===== config.mk =====
export PLATFORM = ihp-sg13g2
export DESIGN_NAME = maze_level_sequencer
export DESIGN_NICKNAME = d
export VERILOG_FILES = /design/src/rtl/maze_pkg.sv /design/src/rtl/maze_path_lookup.sv /design/src/rtl/maze_level_sequencer.sv
export SDC_FILE = /design/constraint.sdc
export NUM_CORES = 1
export LEC_CHECK = 0
export ABC_AREA = 1
export BUFFER_PORTS_ARGS = -buffer_cell sg13g2_buf_4
export CORE_UTILIZATION = 62
export DETAILED_ROUTE_END_ITERATION = 7
export PLACE_DENSITY = 0.82
export SYNTH_ARGS = -nofsm -noshare
export SYNTH_HDL_FRONTEND = slang
export SYNTH_SLANG_ARGS = --single-unit

===== constraint.sdc =====
create_clock -name pixel_clk -period 5.36 [get_ports pixel_clk]
set_input_delay 0.804 -clock pixel_clk [delete_from_list [all_inputs] [get_ports pixel_clk]]
set_output_delay 0.804 -clock pixel_clk [all_outputs]
set_load 0.05 [all_outputs]

===== src/rtl/maze_pkg.sv =====
// Shared maze level data: state encoding, rectangle type and per-level path/finish/start tables.
// The pixel renderer reads the same tables, so both sides always agree on the level geometry.
package maze_pkg;

  localparam int SCREEN_W       = 640;
  localparam int SCREEN_H       = 480;
  localparam int NUM_PATH_RECTS = 4;

  typedef enum logic [2:0] {
    GS_IDLE  = 3'd0,
    GS_PLAY  = 3'd1,
    GS_CHECK = 3'd2,
    GS_HIT   = 3'd3,
    GS_WIN   = 3'd4,
    GS_OVER  = 3'd5
  } game_state_t;

  typedef struct packed {
    logic [9:0] x;
    logic [8:0] y;
    logic [9:0] w;
    logic [8:0] h;
  } rect_t;

  function automatic rect_t mk_rect(input int rx, input int ry, input int rw, input int rh);
    rect_t r;
    r.x = 10'(rx);
    r.y = 9'(ry);
    r.w = 10'(rw);
    r.h = 9'(rh);
    return r;
  endfunction

  // A zero-width rectangle never contains a point, so it pads short levels.
  function automatic rect_t path_rect(input logic [1:0] lvl, input logic [1:0] idx);
    rect_t r;
    case ({lvl, idx})
      4'h0:    r = mk_rect(0, 200, 320, 80);
      4'h1:    r = mk_rect(320, 100, 80, 280);
      4'h2:    r = mk_rect(400, 100, 240, 80);
      4'h4:    r = mk_rect(0, 60, 120, 360);
      4'h5:    r = mk_rect(120, 300, 280, 60);
      4'h6:    r = mk_rect(400, 60, 60, 300);
      4'h7:    r = mk_rect(460, 60, 180, 60);
      4'h8:    r = mk_rect(0, 90, 160, 300);
      4'h9:    r = mk_rect(160, 140, 120, 200);
      4'hA:    r = mk_rect(280, 190, 120, 100);
      4'hB:    r = mk_rect(400, 220, 220, 35);
      default: r = mk_rect(0, 0, 0, 0);
    endcase
    return r;
  endfunction

  function automatic rect_t finish_rect(input logic [1:0] lvl);
    rect_t r;
    case (lvl)
      2'd1:    r = mk_rect(600, 60, 40, 60);
      2'd2:    r = mk_rect(600, 220, 50, 35);
      default: r = mk_rect(560, 100, 80, 80);
    endcase
    return r;
  endfunction

  function automatic logic [9:0] level_start_x(input logic [1:0] lvl);
    logic [9:0] sx;
    case (lvl)
      2'd1:    sx = 10'd20;
      2'd2:    sx = 10'd20;
      default: sx = 10'd20;
    endcase
    return sx;
  endfunction

  function automatic logic [8:0] level_start_y(input logic [1:0] lvl);
    logic [8:0] sy;
    case (lvl)
      2'd1:    sy = 9'd236;
      2'd2:    sy = 9'd236;
      default: sy = 9'd236;
    endcase
    return sy;
  endfunction

  // Half-open containment: x in [r.x, r.x+r.w), y in [r.y, r.y+r.h).
  function automatic logic pt_in_rect(input logic [9:0] px, input logic [8:0] py, input rect_t r);
    logic [10:0] x_end;
    logic [9:0]  y_end;
    x_end = {1'b0, r.x} + {1'b0, r.w};
    y_end = {1'b0, r.y} + {1'b0, r.h};
    return (px >= r.x) && ({1'b0, px} < x_end) && (py >= r.y) && ({1'b0, py} < y_end);
  endfunction

endpackage


===== src/rtl/maze_path_lookup.sv =====
// Combinational point classifier for the active level: on any path rectangle (or the finish),
// and inside the finish rectangle. Zero latency, no flow control.
module maze_path_lookup
  import maze_pkg::*;
(
  input  logic [1:0] i_level,
  input  logic [9:0] i_x,
  input  logic [8:0] i_y,
  output logic       o_on_path,
  output logic       o_in_finish
);

  logic w_in_path;

  always_comb begin
    w_in_path = 1'b0;
    for (int i = 0; i < NUM_PATH_RECTS; i++) begin
      if (pt_in_rect(i_x, i_y, path_rect(i_level, 2'(i)))) w_in_path = 1'b1;
    end
  end

  assign o_in_finish = pt_in_rect(i_x, i_y, finish_rect(i_level));
  assign o_on_path   = w_in_path | o_in_finish;

endmodule


===== src/rtl/maze_level_sequencer.sv =====
// Maze game controller: moves the player on synchronised buttons each move tick, checks the four
// candidate corners one per cycle (commit 5 cycles after the tick) and sequences lives and levels.
module maze_level_sequencer
  import maze_pkg::*;
#(
  parameter int MOVE_DIV    = 416667,
  parameter int STEP        = 2,
  parameter int PLAYER_SIZE = 8,
  parameter int NUM_LEVELS  = 3,
  parameter int LIVES       = 3,
  parameter int START_LEVEL = 0
) (
  input  logic       pixel_clk,
  input  logic       resetSwitch,
  input  logic       btn_up,
  input  logic       btn_down,
  input  logic       btn_left,
  input  logic       btn_right,
  input  logic       btn_start,
  output logic [9:0] player_x,
  output logic [8:0] player_y,
  output logic [1:0] level_idx,
  output logic [2:0] game_state,
  output logic [1:0] lives_left,
  output logic       hit_pulse
);

  localparam int                 TICK_W     = (MOVE_DIV > 1) ? $clog2(MOVE_DIV) : 1;
  localparam logic [TICK_W-1:0]  TICK_LAST  = TICK_W'(MOVE_DIV - 1);
  localparam logic signed [11:0] STEP_S     = 12'(STEP);
  localparam logic signed [11:0] MAX_X_S    = 12'(SCREEN_W - PLAYER_SIZE);
  localparam logic signed [11:0] MAX_Y_S    = 12'(SCREEN_H - PLAYER_SIZE);
  localparam logic [9:0]         CORNER_DX  = 10'(PLAYER_SIZE - 1);
  localparam logic [8:0]         CORNER_DY  = 9'(PLAYER_SIZE - 1);
  localparam logic [1:0]         START_LVL  = 2'(START_LEVEL);
  localparam logic [1:0]         LAST_LVL   = 2'(NUM_LEVELS - 1);
  localparam logic [1:0]         LIVES_INIT = 2'(LIVES);

  localparam logic [2:0] S_IDLE  = GS_IDLE;
  localparam logic [2:0] S_PLAY  = GS_PLAY;
  localparam logic [2:0] S_CHECK = GS_CHECK;
  localparam logic [2:0] S_HIT   = GS_HIT;
  localparam logic [2:0] S_WIN   = GS_WIN;
  localparam logic [2:0] S_OVER  = GS_OVER;

  // Button vector order: {up, down, left, right, start}.
  logic [4:0]        r_btn_s1;
  logic [4:0]        r_btn_s2;
  logic              r_start_d;
  logic [TICK_W-1:0] r_tick;
  logic [2:0]        r_state;
  logic [1:0]        r_level;
  logic [1:0]        r_lives;
  logic [9:0]        r_px;
  logic [8:0]        r_py;
  logic [9:0]        r_cx;
  logic [8:0]        r_cy;
  logic [1:0]        r_corner;
  logic              r_fin_seen;

  logic              w_up, w_down, w_left, w_right;
  logic              w_start_edge;
  logic              w_move_tick;
  logic signed [11:0] w_dx, w_dy, w_nx, w_ny;
  logic [9:0]        w_cand_x;
  logic [8:0]        w_cand_y;
  logic              w_dir_nz;
  logic [9:0]        w_qx;
  logic [8:0]        w_qy;
  logic              w_on_path;
  logic              w_in_finish;

  assign w_up         = r_btn_s2[4];
  assign w_down       = r_btn_s2[3];
  assign w_left       = r_btn_s2[2];
  assign w_right      = r_btn_s2[1];
  assign w_start_edge = r_btn_s2[0] & ~r_start_d;
  assign w_move_tick  = (r_tick == TICK_LAST);

  // Opposing buttons cancel; the candidate saturates at the screen edges instead of wrapping.
  always_comb begin
    w_dx = '0;
    w_dy = '0;
    if (w_left && !w_right) w_dx = -STEP_S;
    else if (w_right && !w_left) w_dx = STEP_S;
    if (w_up && !w_down) w_dy = -STEP_S;
    else if (w_down && !w_up) w_dy = STEP_S;
    w_nx = $signed({2'b00, r_px}) + w_dx;
    w_ny = $signed({3'b000, r_py}) + w_dy;
    if (w_nx < 12'sd0) w_cand_x = '0;
    else if (w_nx > MAX_X_S) w_cand_x = MAX_X_S[9:0];
    else w_cand_x = w_nx[9:0];
    if (w_ny < 12'sd0) w_cand_y = '0;
    else if (w_ny > MAX_Y_S) w_cand_y = MAX_Y_S[8:0];
    else w_cand_y = w_ny[8:0];
  end

  assign w_dir_nz = (w_dx != 12'sd0) || (w_dy != 12'sd0);

  // Corner index bit 0 selects the right edge, bit 1 the bottom edge: TL, TR, BL, BR.
  always_comb begin
    w_qx = r_cx;
    w_qy = r_cy;
    if (r_corner[0]) w_qx = r_cx + CORNER_DX;
    if (r_corner[1]) w_qy = r_cy + CORNER_DY;
  end

  maze_path_lookup u_lookup (
    .i_level     (r_level),
    .i_x         (w_qx),
    .i_y         (w_qy),
    .o_on_path   (w_on_path),
    .o_in_finish (w_in_finish)
  );

  always_ff @(posedge pixel_clk or negedge resetSwitch) begin
    if (!resetSwitch) begin
      r_btn_s1  <= '0;
      r_btn_s2  <= '0;
      r_start_d <= 1'b0;
      r_tick    <= '0;
    end else begin
      r_btn_s1  <= {btn_up, btn_down, btn_left, btn_right, btn_start};
      r_btn_s2  <= r_btn_s1;
      r_start_d <= r_btn_s2[0];
      r_tick    <= w_move_tick ? '0 : r_tick + TICK_W'(1);
    end
  end

  always_ff @(posedge pixel_clk or negedge resetSwitch) begin
    if (!resetSwitch) begin
      r_state    <= S_IDLE;
      r_level    <= START_LVL;
      r_lives    <= LIVES_INIT;
      r_px       <= level_start_x(START_LVL);
      r_py       <= level_start_y(START_LVL);
      r_cx       <= level_start_x(START_LVL);
      r_cy       <= level_start_y(START_LVL);
      r_corner   <= '0;
      r_fin_seen <= 1'b0;
    end else begin
      case (r_state)
        S_IDLE: begin
          if (w_start_edge) r_state <= S_PLAY;
        end
        S_PLAY: begin
          if (w_move_tick && w_dir_nz) begin
            r_cx       <= w_cand_x;
            r_cy       <= w_cand_y;
            r_corner   <= '0;
            r_fin_seen <= 1'b0;
            r_state    <= S_CHECK;
          end
        end
        S_CHECK: begin
          if (!w_on_path) begin
            r_state <= S_HIT;
          end else if (r_corner == 2'd3) begin
            r_px    <= r_cx;
            r_py    <= r_cy;
            r_state <= (r_fin_seen || w_in_finish) ? S_WIN : S_PLAY;
          end else begin
            r_corner   <= r_corner + 2'd1;
            r_fin_seen <= r_fin_seen | w_in_finish;
          end
        end
        S_HIT: begin
          r_px <= level_start_x(r_level);
          r_py <= level_start_y(r_level);
          if (r_lives > 2'd1) begin
            r_lives <= r_lives - 2'd1;
            r_state <= S_PLAY;
          end else begin
            r_lives <= 2'd0;
            r_state <= S_OVER;
          end
        end
        S_WIN: begin
          // The last level is terminal until reset.
          if (w_start_edge && (r_level < LAST_LVL)) begin
            r_level <= r_level + 2'd1;
            r_px    <= level_start_x(r_level + 2'd1);
            r_py    <= level_start_y(r_level + 2'd1);
            r_state <= S_PLAY;
          end
        end
        S_OVER: begin
          if (w_start_edge) begin
            r_level <= START_LVL;
            r_lives <= LIVES_INIT;
            r_px    <= level_start_x(START_LVL);
            r_py    <= level_start_y(START_LVL);
            r_state <= S_IDLE;
          end
        end
        default: r_state <= S_IDLE;
      endcase
    end
  end

  assign player_x   = r_px;
  assign player_y   = r_py;
  assign level_idx  = r_level;
  assign game_state = r_state;
  assign lives_left = r_lives;
  assign hit_pulse  = (r_state == S_HIT);

endmodule


==> results of run 1 <==
how the worst min path moves through the flow:
stage                     startpoint                    end  cells after the start
2_1_floorplan  r_btn_s1[0]$_DFF_PN0_  r_btn_s2[0]$_DFF_PN0_                      0
3_3_place_gp   r_btn_s1[3]$_DFF_PN0_  r_btn_s2[3]$_DFF_PN0_                      0
3_5_place_dp   r_btn_s1[2]$_DFF_PN0_  r_btn_s2[2]$_DFF_PN0_                      0
4_1_cts        r_btn_s1[2]$_DFF_PN0_  r_btn_s2[2]$_DFF_PN0_                      0
5_1_grt        r_btn_s1[2]$_DFF_PN0_  r_btn_s2[2]$_DFF_PN0_                      0
6_report       r_btn_s1[2]$_DFF_PN0_  r_btn_s2[2]$_DFF_PN0_                      0
placed cells by master, fill, tap and decap left out, drive strengths merged:
cell type and n:
nor2b 18, and2 3, nand3 55, xnor2 31, nand2b 11, nor3 20
nor2 94, a21oi 37, nor4 4, o21ai 50, or2 3, buf 81
xor2 7, inv 81, mux2 1, a22oi 8, nand3b 1, and3 1
a21o 1, dfrbpq 78, nand2 255, a221oi 1, nand4 8
where the power goes:
part	switching, uW	internal [uW]
sequential	21.7	822
clock	156	226
combinational	368	175
sequential cells by signal (all words and copies together) (netlist names):
register    cells
r_start_d       1
r_tick         19
player_x       10
level_idx       2
player_y        9
r_cx           10
r_fin_seen      1
r_btn_s2        5
r_btn_s1        5
r_corner        2
game_state      3
r_cy            9
lives_left      2
layout make-up:
type	instances	share of cell area [%]
clock inverter	2	0.1022
timing repair buffer	64	6.609
inverter	79	4.173
sequential	78	35.87
clock buffer	17	3.679
multi-input combinational	609	49.57
per-layer routing:
layer   part of all wire, %  vias to the layer above  GRT usage [%]
Metal1                    -                     2700              -
Metal2                   56                     2389          28.51
Metal3                   38                      241          13.40
Metal4                  5.9                        2         0.1577
Metal5                0.075                        -              0
kinds of logic (layout without fill, tap and decap cells):
kind of cell | Yosys count | in the layout | synth area share (%)
muxes | 1 | 1 | 0.1848
xor gates and xnor gates | 38 | 38 | 5.618
buffers and inverters | 101 | 162 | 7.300
and+or+nand+nor | 473 | 473 | 38.72
DFF | 78 | 78 | 38.92
AOI/OAI and AO/OA | 97 | 97 | 9.256
worst register-to-register path, delay by kind of cell (launching register included):
family | cells | stage delay (ns)
buffers and inverters | 7 | 1.22
flip-flops | 1 | 0.24
AO/OA/AOI/OAI | 2 | 0.12
AND/OR/NAND/NOR | 11 | 1.33
through the flow:
stage	instances	setup WS, ns	hold slack, ns	instance area, um^2
floorplan	788	3.371	0.1836	9818
global placement	830	2.535	0.1848	10250
detailed placement	830	2.443	0.1842	10250
CTS	849	2.393	0.1902	10650
global route	849	2.096	0.1963	10650
finish	849	2.312	0.1922	10650
==> results.py, run 1 <==
metrics = {
    "status": {
        "status": "finished with violations",
        "violations": "max-fanout violations",
    },
    "routing": {
        "drt_iter0_drc": 480,
        "drtPass1Iterations": 5,
        "wl_metal3_um": 7195,
        "drtAntennaViolNets": 0,
        "route.metal4.wl_um": 1100,
        "wl_um": 18730,
        "route.detailed.drc": 0,
        "via_per_inst": 6.280,
        "wl_per_cell_um": 22.06,
        "vias": 5332,
        "wl_metal2_um": 10420,
    },
    "timing": {
        "slew_viol_final": 0,
        "finalCritPeriodShare_pct": 56.87,
        "finalHoldViolCount": 0,
        "fanout_violations": 1,
        "fin_tns_setup_ns": 0,
        "fmax_mhz": 328.0,
        "grt_setup_unrepaired": "false",
        "setup_viol": 0,
        "finalClockSkew_ns": 0.004124,
        "period_needed_ns": 3.048,
        "worstMarginPinSlew_ns": 0.3399,
        "relSlewSlack_pct": 86.44,
    },
    "synthesis": {
        "yosysWarningCount": 1,
        "synth_flop_cell": "dfrbpq_1",
        "synth_most_common_cell": "nand2_1",
        "netlist_area_mm2": 0.009818,
        "synth_common_cells": "nand2_1, nor2_1, dfrbpq_1",
        "avgSynthCellArea_um2": 12.46,
        "seq_area_frac_synth_pct": 38.92,
        "netlist_instances": 788,
        "syn-num-nets": 795,
        "yosys-top-cells-area": "dfrbpq_1, nand2_1, nor2_1",
        "yosysTopAreaCellShare_pct": 38.92,
        "ys_types": 35,
        "synth_top_area_cell": "dfrbpq_1",
        "ys_seq_elements": 78,
    },
    "setup_path": {
        "cp.required_ns": 5.55,
        "crit_family": "simple AND/OR/NAND/NOR gates",
        "worst-path-buf-inv": 7,
        "startpoint_type": "flip-flop",
        "reg2reg_slack_ns": 2.31,
        "timing_worst_setup_path_type": "flip-flop to flip-flop",
        "crit_chain": "buf_1 > inv_4 > nor2_1 > buf_1 > inv_1 > nor2_1 > a21oi_1 > nor3_1 > nor2_1 > nand2_1 > nand2_1 > nand2_1 > nor2b_2 > nand4_1 > nand2b_2 > buf_1 > buf_1 > buf_1 > nand2_1 > o21ai_1",
        "r2r_end": "player_y[4]$_DFFE_PN0P_",
        "crit_cells": 20,
        "slowest_delay_ns": 0.27,
        "cp_common_cell": "buf_1",
        "r2r_cells": 20,
        "crit_start": "level_idx[1]$_DFFE_PN0P_",
        "cp-endpoint": "player_y[4]$_DFFE_PN0P_",
        "path_max_fanout": 8,
        "r2r-start": "level_idx[1]$_DFFE_PN0P_",
        "cp_slowest_cell": "nand4_1",
        "cp.arrival_ns": 3.24,
        "cp-end-kind": "flip-flop",
    },
    "floorplan": {
        "core_mm2": 0.01515,
        "rows": 32,
        "die_w_um": 160.8,
        "initial_core_util_pct": 64.79,
        "dieArea_mm2": 0.02587,
        "pin_count": 34,
        "die_h_um": 160.8,
        "taps": 0,
    },
    "hold_path": {
        "hp-class": "flip-flop to flip-flop",
    },
    "cts": {
        "hold_buffers": 0,
        "postCtsSetupBuffers": 0,
        "cts.sinks": 78,
        "clockBufferDepth": 2,
        "cts_resized": 0,
        "cts_max_level": 4,
        "clk_latency_ns": 0.33,
        "path_clk_slew_ns": 0.04,
        "cts_root_buf": "buf_4",
        "cts_tree": "built",
        "cts_inserted_buffers": 17,
    },
    "grt": {
        "grt_pass1_wl_um": 31000,
        "antenna_found_initial": 0,
        "overflow": 0,
        "grtUsageTotal_pct": 10.05,
        "grt_max_degree": 17,
        "grt_pass1_vias": 5087,
    },
    "final_layout": {
        "fillers": 758,
        "final_net_count": 856,
        "ff_latch_area_mm2": 0.003821,
        "diodes": 0,
        "areaGrowthSynthToFinish_pct": 8.501,
        "multiInputGateArea_mm2": 0.005280,
        "final_util_pct": 70.29,
        "drive_gt1_share_pct": 10.01,
    },
    "power": {
        "powerDensity_mw_per_mm2": 166.0,
        "cellLeakagePower_uw": 0.3354,
        "ir_drop_mv": 5.139,
        "p_total_uw": 1768,
    },
    "flow_run": {
        "max-cap-violations": 0,
    },
    "place": {
        "io_buffers": 33,
        "dp_hpwl_um": 14570,
        "gp_congestion": 0.4844,
    },
}
No activity file was read; power rests on OpenSTA's default activity.
==> run 2: changes to the inputs <==
==> constraint.sdc (replaced) <==
create_clock -name pixel_clk -period 3.1 [get_ports pixel_clk]
set_input_delay 0.465 -clock pixel_clk [delete_from_list [all_inputs] [get_ports pixel_clk]]
set_output_delay 0.465 -clock pixel_clk [all_outputs]
set_load 0.05 [all_outputs]
==> results.py, run 2 (same netlist as run 1, synthesis figures left out) <==
metrics = {
    "setup_path": {
        "r2r_cells": 19,
        "reg2reg_slack_ns": 0.31,
        "cp-endpoint": "player_x[0]$_DFFE_PN0P_",
        "r2r_end": "player_x[0]$_DFFE_PN0P_",
        "cp.arrival_ns": 2.98,
        "slowest_delay_ns": 0.33,
        "crit_start": "level_idx[1]$_DFFE_PN0P_",
        "path_max_fanout": 8,
        "cp_common_cell": "buf_1",
        "r2r-start": "level_idx[1]$_DFFE_PN0P_",
        "cp.required_ns": 3.30,
        "startpoint_type": "flip-flop",
        "cp-end-kind": "flip-flop",
        "crit_chain": "buf_1 > nor2_2 > nor2_2 > inv_4 > buf_1 > buf_2 > nand2_1 > nor2_1 > o21ai_1 > nand3_1 > nand3_1 > nor2_1 > nor2b_2 > nand4_1 > nand2b_2 > buf_2 > buf_1 > nand2_2 > o21ai_1",
        "timing_worst_setup_path_type": "flip-flop to flip-flop",
        "cp_slowest_cell": "nand4_1",
    },
    "grt": {
        "grt_max_degree": 17,
        "grtUsageTotal_pct": 9.733,
        "grt_pass1_wl_um": 30100,
        "antenna_found_initial": 0,
        "overflow": 0,
        "grt_pass1_vias": 4992,
    },
    "final_layout": {
        "layout_commonest_cell": "nand2_1",
        "largest_reg_flops": 19,
        "top_register": "r_tick",
        "final_net_count": 857,
        "areaGrowthSynthToFinish_pct": 8.612,
        "drive_gt1_share_pct": 10.24,
        "layout_common_cells": "nand2_1, nor2_1, dfrbpq_1, inv_1, nand3_1",
        "diodes": 0,
    },
    "routing": {
        "wl_um": 18250,
        "vias": 5287,
        "via_per_inst": 6.220,
        "drt_iter0_drc": 400,
        "drtPass1Iterations": 4,
        "wl_per_cell_um": 21.47,
        "drtAntennaViolNets": 0,
        "route.detailed.drc": 0,
    },
    "timing": {
        "slew_viol_final": 0,
        "holdWs_ns": 0.1934,
        "finalCritPeriodShare_pct": 89.85,
        "fmax_mhz": 359.0,
        "period_needed_ns": 2.785,
        "fin_tns_setup_ns": 0,
        "fanout_violations": 1,
        "setup_viol": 0,
        "grt_setup_unrepaired": "false",
        "finalClockSkew_ns": 0.005127,
        "worstMarginPinSlew_ns": 0.3619,
        "relSlewSlack_pct": 85.57,
        "finalHoldViolCount": 0,
    },
    "floorplan": {
        "die_w_um": 160.8,
        "dieArea_mm2": 0.02587,
        "initial_core_util_pct": 64.79,
        "core_mm2": 0.01515,
        "die_h_um": 160.8,
        "taps": 0,
        "rows": 32,
        "pin_count": 34,
    },
    "status": {
        "status": "finished with violations",
        "violations": "max-fanout violations",
    },
    "power": {
        "combPwrFrac_pct": 30.5,
        "power.share.clock_pct": 21.5,
        "pwr-share-seq_pct": 47.9,
        "powerDensity_mw_per_mm2": 285.6,
        "p_int_uw": 2118,
        "netSwitchingFraction_pct": 30.44,
        "cellLeakagePower_uw": 0.3380,
        "switchingPower_uw": 926.9,
        "ir_drop_mv": 7.137,
    },
    "cts": {
        "postCtsSetupBuffers": 0,
        "path_clk_slew_ns": 0.03,
        "cts_root_buf": "buf_4",
        "clk_latency_ns": 0.33,
        "cts_resized": 0,
        "cts.sinks": 78,
        "cts_tree": "built",
        "hold_buffers": 0,
        "clockBufferDepth": 2,
        "cts_inserted_buffers": 17,
        "cts_max_level": 4,
    },
    "place": {
        "io_buffers": 33,
        "dp_hpwl_um": 14390,
        "gp_congestion": 0.4825,
    },
    "hold_path": {
        "hp-class": "flip-flop to flip-flop",
    },
    "flow_run": {
        "max-cap-violations": 0,
    },
}
## run 2: changes by cell type in the layout (fill, tap and decap cells not counted), sizes merged
cell | previous run | this run
buf | 81 | 82
## run 2: power by group through the flow
stage          sequential [uW]  clock (uW)  combinational (uW)
3_3_place_gp              1470           0                 908
3_5_place_dp              1470           0                 919
2_1_floorplan             1500           0                 707
5_1_grt                   1460         710                1040
6_report                  1460         656                 930
4_1_cts                   1460         671                 923
## run 2: layer usage
| metal | GRT usage [%] | vias up | routed length [um] |
|---|---|---|---|
| Metal3 | 13.51 | 201 | 7084 |
| Metal2 | 26.83 | 2372 | 10140 |
| Metal5 | 0 | - | 68 |
| Metal4 | 0.2278 | 10 | 952 |
| Metal1 | - | 2704 | - |
## run 2: worst min path at each step
| stage | startpoint | end | slack [ns] | cells past startpoint |
|---|---|---|---|---|
| floorplan | r_btn_s1[0]$_DFF_PN0_ | r_btn_s2[0]$_DFF_PN0_ | 0.18 | 0 |
| CTS | r_btn_s1[2]$_DFF_PN0_ | r_btn_s2[2]$_DFF_PN0_ | 0.19 | 0 |
| finish | r_btn_s1[2]$_DFF_PN0_ | r_btn_s2[2]$_DFF_PN0_ | 0.19 | 0 |
| detailed placement | r_btn_s1[3]$_DFF_PN0_ | r_btn_s2[3]$_DFF_PN0_ | 0.18 | 0 |
| global placement | r_btn_s1[2]$_DFF_PN0_ | r_btn_s2[2]$_DFF_PN0_ | 0.18 | 0 |
| global route | btn_right | r_btn_s1[1]$_DFF_PN0_ | 0.19 | 1 |
## run 2: metrics by stage
step	setup slack, ns	total power (uW)	util, %	cell area (um^2)	cells
3_3_place_gp	0.4980	2377	67.71	10260	831
5_1_grt	0.1029	3213	70.37	10660	850
3_5_place_dp	0.3799	2390	67.71	10260	831
4_1_cts	0.3339	3051	70.37	10660	850
6_report	0.3147	3045	70.37	10660	850
2_1_floorplan	1.111	2204	-	9818	788
## run 2: cell type report
| cell class | instances | area, um^2 |
|---|---|---|
| Inverter | 79 | 444.5 |
| Clock inverter | 2 | 10.89 |
| Multi-Input combinational cell | 609 | 5280 |
| Clock buffer | 17 | 391.9 |
| Fill cell | 757 | 4491 |
| Sequential cell | 78 | 3821 |
| Timing Repair Buffer | 65 | 714.9 |
## run 2: worst max-delay path: cells and delay by family (launching register included)
family,cells,cell delay (ns)
buffers and inverters,6,0.94
flip-flops,1,0.21
AO/OA/AOI/OAI,2,0.13
AND/OR/NAND/NOR,11,1.37
==> run 3: changes to the inputs <==
--- a/config.mk
+++ b/config.mk
@@ -5,11 +5,11 @@
 export SDC_FILE = /design/constraint.sdc
 export NUM_CORES = 1
 export LEC_CHECK = 0
-export ABC_AREA = 1
+export ABC_AREA = 0
 export BUFFER_PORTS_ARGS = -buffer_cell sg13g2_buf_4
 export CORE_UTILIZATION = 62
 export DETAILED_ROUTE_END_ITERATION = 7
-export PLACE_DENSITY = 0.82
+export PLACE_DENSITY = 0.8
 export SYNTH_ARGS = -nofsm -noshare
 export SYNTH_HDL_FRONTEND = slang
 export SYNTH_SLANG_ARGS = --single-unit
==> results.py, run 3 <==
metrics = {
    "status": {
        "status": "finished with violations",
        "violations": "max-fanout violations",
    },
    "grt": {
        "grt_max_degree": 17,
        "grt_pass1_wl_um": 44480,
        "grt_pass1_vias": 7248,
        "grtUsageTotal_pct": 11.78,
        "overflow": 0,
        "antenna_found_initial": 0,
    },
    "synthesis": {
        "yosys-top-cells-area": "dfrbpq_1, o21ai_1, a21oi_1",
        "yosysWarningCount": 1,
        "syn-num-nets": 1011,
        "ys_types": 36,
        "synth_most_common_cell": "o21ai_1",
        "synth_flop_cell": "dfrbpq_1",
        "synth_top_area_cell": "dfrbpq_1",
        "synth_common_cells": "o21ai_1, nand2_1, a21oi_1",
        "netlist_instances": 1004,
        "seq_area_frac_synth_pct": 30.07,
        "avgSynthCellArea_um2": 12.66,
        "ys_seq_elements": 78,
        "netlist_area_mm2": 0.01271,
        "yosysTopAreaCellShare_pct": 30.07,
    },
    "timing": {
        "fin_tns_setup_ns": 0,
        "relSlewSlack_pct": 80.44,
        "slew_viol_final": 0,
        "finalClockSkew_ns": 0.006349,
        "finalHoldViolCount": 0,
        "fmax_mhz": 376.2,
        "fanout_violations": 1,
        "grt_setup_unrepaired": "false",
        "period_needed_ns": 2.658,
        "worstMarginPinSlew_ns": 0.4904,
        "finalCritPeriodShare_pct": 85.75,
        "setup_viol": 0,
    },
    "cts": {
        "cts_tree": "built",
        "path_clk_slew_ns": 0.03,
        "clockBufferDepth": 2,
        "cts_root_buf": "buf_8",
        "postCtsSetupBuffers": 0,
        "cts_resized": 0,
        "cts.sinks": 78,
        "cts_max_level": 4,
        "clk_latency_ns": 0.29,
        "hold_buffers": 0,
        "cts_inserted_buffers": 17,
    },
    "place": {
        "dp_hpwl_um": 20960,
        "place_inst": 1036,
        "gp_congestion": 0.5203,
        "io_buffers": 33,
    },
    "floorplan": {
        "core_mm2": 0.01994,
        "die_w_um": 178.2,
        "die_h_um": 178.2,
        "initial_core_util_pct": 63.75,
        "pin_count": 34,
        "taps": 0,
        "dieArea_mm2": 0.03175,
        "rows": 37,
    },
    "hold_path": {
        "hp-start": "r_btn_s1[0]$_DFF_PN0_",
        "hp-class": "flip-flop to flip-flop",
        "whs_endpoint": "r_btn_s2[0]$_DFF_PN0_",
        "holdPathStages": 0,
    },
    "setup_path": {
        "cp-end-kind": "flip-flop",
        "r2r-start": "r_cy[1]$_DFFE_PN0P_",
        "timing_worst_setup_path_type": "flip-flop to flip-flop",
        "cp.required_ns": 3.27,
        "path_max_fanout": 8,
        "r2r_cells": 13,
        "cp.arrival_ns": 2.83,
        "startpoint_type": "flip-flop",
        "r2r_end": "player_y[4]$_DFFE_PN0P_",
        "reg2reg_slack_ns": 0.44,
    },
    "power": {
        "cellLeakagePower_uw": 0.4518,
        "ir_drop_mv": 4.312,
        "powerDensity_mw_per_mm2": 182.2,
    },
    "final_layout": {
        "diodes": 0,
        "final_cells": 1055,
        "layout_common_cells": "o21ai_1, buf_1, nand2_1, a21oi_1, nor2_1",
        "areaGrowthSynthToFinish_pct": 8.080,
        "final_net_count": 1062,
        "ff_latch_area_mm2": 0.003821,
        "layout_commonest_cell": "o21ai_1",
        "drive_gt1_share_pct": 6.066,
        "multiInputGateArea_mm2": 0.007628,
        "fillers": 1057,
        "largest_reg_flops": 19,
        "top_register": "r_tick",
    },
    "routing": {
        "drtPass1Iterations": 5,
        "vias": 7528,
        "wl_per_cell_um": 25.80,
        "wl_um": 27220,
        "drt_iter0_drc": 668,
        "drtAntennaViolNets": 0,
        "route.detailed.drc": 0,
        "via_per_inst": 7.136,
    },
    "flow_run": {
        "max-cap-violations": 0,
    },
}
-- run 3: cell families (layout without fill, tap and decap cells) --
kind of cell	after synthesis	count (layout)	synth area share [%]
AOI/OAI and AO/OA	310	310	25.23
xor gates and xnor gates	42	42	4.797
buffers and inverters	157	208	9.923
DFF	78	78	30.07
muxes	6	6	0.8566
and+or+nand+nor	411	411	29.13
-- run 3: worst max-delay path by stage --
stage | cells past startpoint | start | to | slack [ns]
after global placement | 11 | r_cy[4]$_DFFE_PN0P_ | player_y[1]$_DFFE_PN0P_ | 0.59
after detailed placement | 13 | r_cy[1]$_DFFE_PN0P_ | player_y[2]$_DFFE_PN1P_ | 0.55
after floorplan | 12 | level_idx[1]$_DFFE_PN0P_ | player_y[7]$_DFFE_PN1P_ | 1.14
after CTS | 11 | r_cy[4]$_DFFE_PN0P_ | player_y[4]$_DFFE_PN0P_ | 0.52
after global routing | 13 | r_cy[1]$_DFFE_PN0P_ | player_y[4]$_DFFE_PN0P_ | 0.24
final | 13 | r_cy[1]$_DFFE_PN0P_ | player_y[4]$_DFFE_PN0P_ | 0.44
-- run 3: cell type report --
class | count | area share, %
Multi-Input combinational cell | 769 | 55.53
Sequential cell | 78 | 27.82
Timing Repair Buffer | 141 | 9.206
Clock buffer | 17 | 5.455
Inverter | 48 | 1.915
Clock inverter | 2 | 0.07925
-- run 3: worst max-delay path, stage by stage (launching register included) --
cell and delay, ns:
dfrbpq_1 0.24, nor2_2 0.20, a21oi_2 0.16, buf_1 0.19, buf_1 0.17, nor2_1 0.19
a21oi_1 0.15, a22oi_1 0.12, o21ai_1 0.14, a22oi_1 0.14, nand3_1 0.19, o21ai_1 0.29
buf_1 0.25, o21ai_1 0.10
-- run 3: power breakdown --
part           internal, uW  total [uW]  switching [uW]
logic                  20.8        53.3            32.4
clock network           773        1090             316
registers              1360        1360            2.99
total                  2150        2500             352
-- run 3: metal layers --
| layer | global-route usage, % | up-vias | wire length [um] |
|---|---|---|---|
| Metal1 | - | 3707 | - |
| Metal2 | 28.80 | 3340 | 12530 |
| Metal3 | 19.01 | 460 | 12230 |
| Metal4 | 0.3427 | 21 | 2306 |
| Metal5 | 0 | - | 153 |
-- run 3: per-stage QoR --
step | setup WS (ns) | area, um^2 | hold WS [ns] | util, % | power [uW]
floorplan | 1.135 | 12710 | 0.1836 | - | 1401
finish | 0.4418 | 13740 | 0.1916 | 68.90 | 2503
global route | 0.2420 | 13740 | 0.1944 | 68.90 | 2557
detailed placement | 0.5525 | 12980 | 0.1861 | 65.08 | 1424
global placement | 0.5935 | 12980 | 0.1861 | 65.08 | 1424
CTS | 0.5206 | 13740 | 0.1960 | 68.90 | 2511
